[config.mk]
export PLATFORM = ihp-sg13g2
export DESIGN_NAME = frame_buffer_scanout
export DESIGN_NICKNAME = d
export VERILOG_FILES = /design/src/rtl/fb_pkg.sv /design/src/rtl/fb_ram.sv /design/src/rtl/frame_buffer_scanout.sv
export SDC_FILE = /design/constraint.sdc
export NUM_CORES = 2
export LEC_CHECK = 0
export CAP_MARGIN = 20
export CORE_MARGIN = 20
export CORE_UTILIZATION = 40
export DETAILED_ROUTE_END_ITERATION = 12
export DONT_BUFFER_PORTS = 1
export PLACE_DENSITY = 0.6
export SYNTH_ARGS = -nofsm -noshare
export SYNTH_HDL_FRONTEND = slang
export SYNTH_SLANG_ARGS = --single-unit
export TNS_END_PERCENT = 5
[constraint.sdc]
create_clock -name clk -period 2 [get_ports clk]
set_clock_uncertainty 0.1 [all_clocks]
set_input_delay 0.4 -clock clk [delete_from_list [all_inputs] [get_ports clk]]
set_output_delay 0.4 -clock clk [all_outputs]
set_load 0.01 [all_outputs]
[src/rtl/fb_pkg.sv]
// Shared types and constants for the frame buffer scanout block.
package fb_pkg;

  localparam int COLOR_BITS = 8;

  typedef enum logic [1:0] {
    ST_IDLE  = 2'd0,
    ST_CLEAR = 2'd1,
    ST_SCAN  = 2'd2
  } state_t;

  typedef struct packed {
    logic [COLOR_BITS-1:0] r;
    logic [COLOR_BITS-1:0] g;
    logic [COLOR_BITS-1:0] b;
  } rgb_t;

endpackage

[src/rtl/fb_ram.sv]
// Single-port pixel storage: synchronous write, registered read (1-cycle latency).
module fb_ram #(
  parameter int addr_bits = 7,
  parameter int data_bits = 24
) (
  input  logic                 clk,
  input  logic                 we,
  input  logic [addr_bits-1:0] addr,
  input  logic [data_bits-1:0] wdata,
  output logic [data_bits-1:0] rdata
);

  logic [data_bits-1:0] mem [2**addr_bits];

  always_ff @(posedge clk) begin
    if (we) begin
      mem[addr] <= wdata;
    end
    rdata <= mem[addr];
  end

endmodule

[src/rtl/frame_buffer_scanout.sv]
// Frame buffer with pixel write port, optional whole-buffer clear and raster scanout.
// Define FRAME_BUFFER_CLEAR_EN to build the CLEAR state and honour clear_req.
module frame_buffer_scanout
  import fb_pkg::*;
#(
  parameter int width      = 4,
  parameter int height     = 3,
  parameter int color_bits = COLOR_BITS
) (
  input  logic                    clk,
  input  logic                    reset,
  input  logic                    wr_valid,
  output logic                    wr_ready,
  input  logic [width-1:0]        wr_x,
  input  logic [height-1:0]       wr_y,
  input  logic [3*color_bits-1:0] wr_rgb,
  input  logic                    clear_req,
  input  logic                    frame_start,
  output logic                    busy,
  output logic                    scan_valid,
  input  logic                    scan_ready,
  output logic [width-1:0]        scan_x,
  output logic [height-1:0]       scan_y,
  output logic [3*color_bits-1:0] scan_rgb,
  output logic                    scan_last,
  output logic [7:0]              frame_count,
  output state_t                  debug_state
);

  localparam int addr_bits = width + height;
  localparam int data_bits = 3 * color_bits;
  localparam logic [addr_bits-1:0] last_addr = '1;

  // Handshakes: a transfer happens on the rising edge where valid && ready;
  // ready never depends on valid, and the producer holds its payload while stalled.

  state_t state;
  state_t state_next;

  logic [addr_bits-1:0] pix;
  logic [addr_bits-1:0] pix_next;
  logic [addr_bits-1:0] ram_addr;
  logic [data_bits-1:0] ram_wdata;
  logic [data_bits-1:0] ram_rdata;
  logic [data_bits-1:0] pix0_shadow;
  logic                 ram_we;
  logic                 wr_fire;
  logic                 scan_fire;
  logic                 clearing;
  logic                 clear_go;
  logic [addr_bits-1:0] clr_addr;

`ifdef FRAME_BUFFER_CLEAR_EN
  assign clearing = (state == ST_CLEAR);
  assign clear_go = clear_req;

  always_ff @(posedge clk) begin
    if (reset) begin
      clr_addr <= '0;
    end else if (clearing) begin
      clr_addr <= clr_addr + addr_bits'(1);
    end
  end
`else
  logic unused_clear_req;
  assign unused_clear_req = clear_req;
  assign clearing         = 1'b0;
  assign clear_go         = 1'b0;
  assign clr_addr         = '0;
`endif

  assign wr_ready    = (state == ST_IDLE);
  assign wr_fire     = wr_valid && wr_ready;
  assign busy        = (state != ST_IDLE);
  assign scan_valid  = (state == ST_SCAN);
  assign scan_fire   = scan_valid && scan_ready;
  assign debug_state = state;
  assign pix_next    = scan_fire ? pix + addr_bits'(1) : pix;

  assign scan_x    = pix[width-1:0];
  assign scan_y    = pix[addr_bits-1:width];
  assign scan_last = scan_valid && (pix == last_addr);

  // Pixel 0 must be on the bus the cycle after frame_start, but on that edge the
  // single port may be busy with a write, so address 0 is mirrored in a register.
  assign scan_rgb = !scan_valid   ? '0 :
                    (pix == '0)   ? pix0_shadow : ram_rdata;

  always_comb begin
    state_next = state;
    case (state)
      ST_IDLE: begin
        if (clear_go) begin
          state_next = ST_CLEAR;
        end else if (frame_start) begin
          state_next = ST_SCAN;
        end
      end
      ST_CLEAR: begin
        if (clr_addr == last_addr) begin
          state_next = ST_IDLE;
        end
      end
      ST_SCAN: begin
        if (scan_fire && (pix == last_addr)) begin
          state_next = ST_IDLE;
        end
      end
      default: state_next = ST_IDLE;
    endcase
  end

  // During a scan the RAM reads the pixel that will be presented after this edge,
  // so a stall simply re-reads the same address.
  always_comb begin
    ram_we    = wr_fire || clearing;
    ram_wdata = clearing ? '0 : wr_rgb;
    ram_addr  = {wr_y, wr_x};
    if (clearing) begin
      ram_addr = clr_addr;
    end else if (scan_valid) begin
      ram_addr = pix_next;
    end
  end

  always_ff @(posedge clk) begin
    if (reset) begin
      state       <= ST_IDLE;
      pix         <= '0;
      frame_count <= '0;
    end else begin
      state <= state_next;
      pix   <= pix_next;
      if (scan_fire && (pix == last_addr)) begin
        frame_count <= frame_count + 8'd1;
      end
    end
  end

  always_ff @(posedge clk) begin
    if (ram_we && (ram_addr == '0)) begin
      pix0_shadow <= ram_wdata;
    end
  end

  fb_ram #(
    .addr_bits (addr_bits),
    .data_bits (data_bits)
  ) u_ram (
    .clk   (clk),
    .we    (ram_we),
    .addr  (ram_addr),
    .wdata (ram_wdata),
    .rdata (ram_rdata)
  );

endmodule

==> metrics.yaml <==
outcome: "finished with violations"
violations: "max-fanout violations, negative setup slack"
rsz0062_at_grt: "true"
avgSynthCellArea_um2: 24.3
hp-class: "in -> reg"
p_int_mw: 135
antenna_found_initial: 30
fin_cells: 17000
start_util_pct: 40.3
clk_pin_slew_ns: 0.03
netlist_instances: 11000
critPathCaptureType: "register"
drt_iter0_drc: 7660
swShare_pct: 17.7
startpoint_type: "input pin"
nWellTaps: 0
synthFlopType: "dfrbpq_1"
die-area_um2: 736000
area_delta_synth_final_pct: 28.7
synth_area_leaders: "dfrbpq_1 57%, mux2_1 24%, a22oi_1 3.8%"
overflow: 0
finalWorstSetupSlack_ns: -1.13
rows: 215
grt_pass1_wl_mm: 1060
antenna_left: 0
critPathMaxStageDelay_ns: 0.47
boundaryPins: 82
clk_latency_ns: 0.52
ir_drop_v: 0.0116
ys_ff_latch: 3112
cpMaxStageDelayCell: "dlygate4sd3_1"
crit_fanout: 12
wire_per_inst_um: 47.2
yosys.area.top_type: "dfrbpq_1"
synth_seq_area_share_pct: 57.0
vias: 106000
vias_per_cell: 6.25
path_buf_inv: 8
dieWidth_um: 858
crit_chain: "dlygate4sd3_1 > and3_1 > a22oi_1 > nand2_2 > buf_2 > buf_8 > buf_8 > buf_4 > buf_2 > a221oi_1 > a21o_1 > nand4_1 > buf_4 > a22oi_1 > buf_2 > a221oi_1 > or4_1"
fmax_mhz: 320
grt_max_degree: 122
maxCapViolations: 0
dpl.cell_count: 15700
clkSinkCount: 3112
cpMostUsedCell: "buf_2"
power_density_nw_per_um2: 475
cts_tree: "built"
netSwitchingPower_mw: 28.9
cellLeakagePower_nw: 22900
maxSlewViolCount: 0
p_comb_share_pct: 8.1
path_class: "in -> reg"
finalNetCount: 16400
tightest_slew_ns: 0.783
tns_ns: -1606.30
path_delay_family: "buffers and inverters"
seq_power_share_pct: 56.7
ys_types: 42
grt_pass1_vias: 108000
crit_required_ns: 2.30
routed_wl_mm: 801
coreArea_um2: 665000
arrival_ns: 3.43
min_period_ns: 3.13
yosys_warnings: 1
clockBufferDepth: 4
cts.htree.levels: 6
clockPowerShare_pct: 35.2
chipHeight_um: 858
netlist_area_um2: 268000
synth_most_common_cell: "mux2_1"
track_usage_pct: 13.2
drv_fanout: 7
cts_root_buffer: "buf_16"
drive_above_1_share_pct: 15.9
ys_top_cells_by_count: "3,532 x mux2_1, 3,112 x dfrbpq_1, 939 x a22oi_1, 557 x nand2_1, 429 x buf_8"
hold_viol_final: 0
port_buffers: 0
drcViolationCount: 0
dp_hpwl_mm: 600
globalplace.congestion: 0.525
synth.top_cell.area_share_pct: 57.0
fillers: 34700
numCtsBuffers: 458
fin_crit_sh_pct: 156
relSlewSlack_pct: 68.8
setup_viol: 3121
drt-pass1-iter-count: 5
==> repair_timing <==
action                                 4_1_cts  5_1_grt
endpoints found under the hold margin      603        7
resized for setup                          336      133
hold buffers                                44        4
setup endpoints to repair                 3121     3123
pin swaps                                  146       87
setup buffers                               98       47
==> through the flow <==
stage	hold WS [ns]	setup slack (ns)	power [mW]	area [um2]	util, %
floorplan	0.177	-0.0706	99.9	290000	-
global placement	0.193	-1.37	105	310000	46.7
detailed placement	0.192	-1.76	105	312000	46.9
CTS	0.00143	-1.04	163	340000	51.1
global route	0.0170	-1.13	166	343000	51.6
finish	0.00557	-1.13	164	345000	51.8
==> per-layer routing <==
layer / track usage (%) / vias up / wire length (um)
Metal2: 28.6 / 51300 / 368000
Metal5: 0.163 / - / 5610
Metal4: 0.973 / 195 / 40200
Metal1: - / 51000 / -
Metal3: 23.6 / 3401 / 387000
==> flip-flops by register name (all words and copies together) (netlist names) <==
name,count
u_ram.rdata,24
pix0_shadow,23
debug_state,1
frame_count,8
pix,7
u_ram.mem,3049
==> cells by family after synthesis <==
logic type             after synthesis  share of synthesized area, %
other                                2                       0.00542
XOR/XNOR                            17                        0.0922
buffers and inverters             1348                          7.75
multiplexers                      3532                          23.9
AO/OA/AOI/OAI                     1620                          6.70
AND/OR/NAND/NOR                   1389                          4.56
flip-flops                        3112                          57.0
==> cell type report <==
cell class              instances  area (um2)  share of cell area [%]
diodes                        511        2780                   0.807
clock buffers                 517       23500                    6.80
inverters                      25         140                  0.0405
multi-input cells            6558       94900                    27.5
flip-flops and latches       3112      152000                    44.2
tie cells                    3113       22600                    6.56
repair buffers               3124       48300                    14.0
==> cell usage in the layout (no fill, tap or decap), drive strengths merged, types with 12 or more instances in the layout <==
| cell | synthesis | routed |
|---|---|---|
| nand2 | 563 | 563 |
| dfrbpq | 3112 | 3112 |
| or4 | 12 | 12 |
| antennanp | 0 | 511 |
| dlygate4sd3 | 0 | 48 |
| a21oi | 202 | 202 |
| buf | 1323 | 3593 |
| a221oi | 226 | 226 |
| nand4 | 189 | 189 |
| a22oi | 939 | 939 |
| or2 | 23 | 23 |
| nor2b | 15 | 15 |
| nor3 | 14 | 14 |
| mux2 | 3532 | 3532 |
| nor2 | 122 | 122 |
| and3 | 32 | 32 |
| nand2b | 12 | 12 |
| nand3 | 275 | 275 |
| a21o | 83 | 83 |
| inv | 25 | 25 |
| o21ai | 170 | 170 |
| nor4 | 15 | 15 |
| and4 | 13 | 13 |
| and2 | 87 | 87 |
| tiehi | 1 | 3112 |
==> power groups by stage <==
| stage | registers [mW] | clock network, mW | logic (mW) |
|---|---|---|---|
| after floorplan | 92.6 | 0 | 7.28 |
| after global placement | 93.3 | 0 | 11.6 |
| after global routing | 93.0 | 59.4 | 14.0 |
| after CTS | 92.7 | 57.2 | 12.8 |
| after detailed placement | 93.4 | 0 | 12.0 |
| final | 92.8 | 57.6 | 13.2 |
==> final timing paths <==
check / slack (ns) / startpoint / end / depth (start not counted)
setup / recovery: -1.13 / scan_ready / u_ram.rdata[12] / 17
hold / removal: 0.006 / wr_rgb[11] / u_ram.mem[100][11] / 1
setup reg to reg: -1.09 / debug_state[1] / u_ram.rdata[12] / 16
hold reg to reg: 0.20 / u_ram.mem[102][21] / u_ram.mem[102][21] / 2
==> worst reg2reg max path, delay by kind of cell, from the launching register on <==
| family | cells | stage delay, ns |
|---|---|---|
| and+or+nand+nor | 3 | 0.49 |
| buffers and inverters | 9 | 1.05 |
| DFF | 1 | 0.20 |
| AOI/OAI and AO/OA | 4 | 1.14 |
Power figures use the tool's default switching activity.
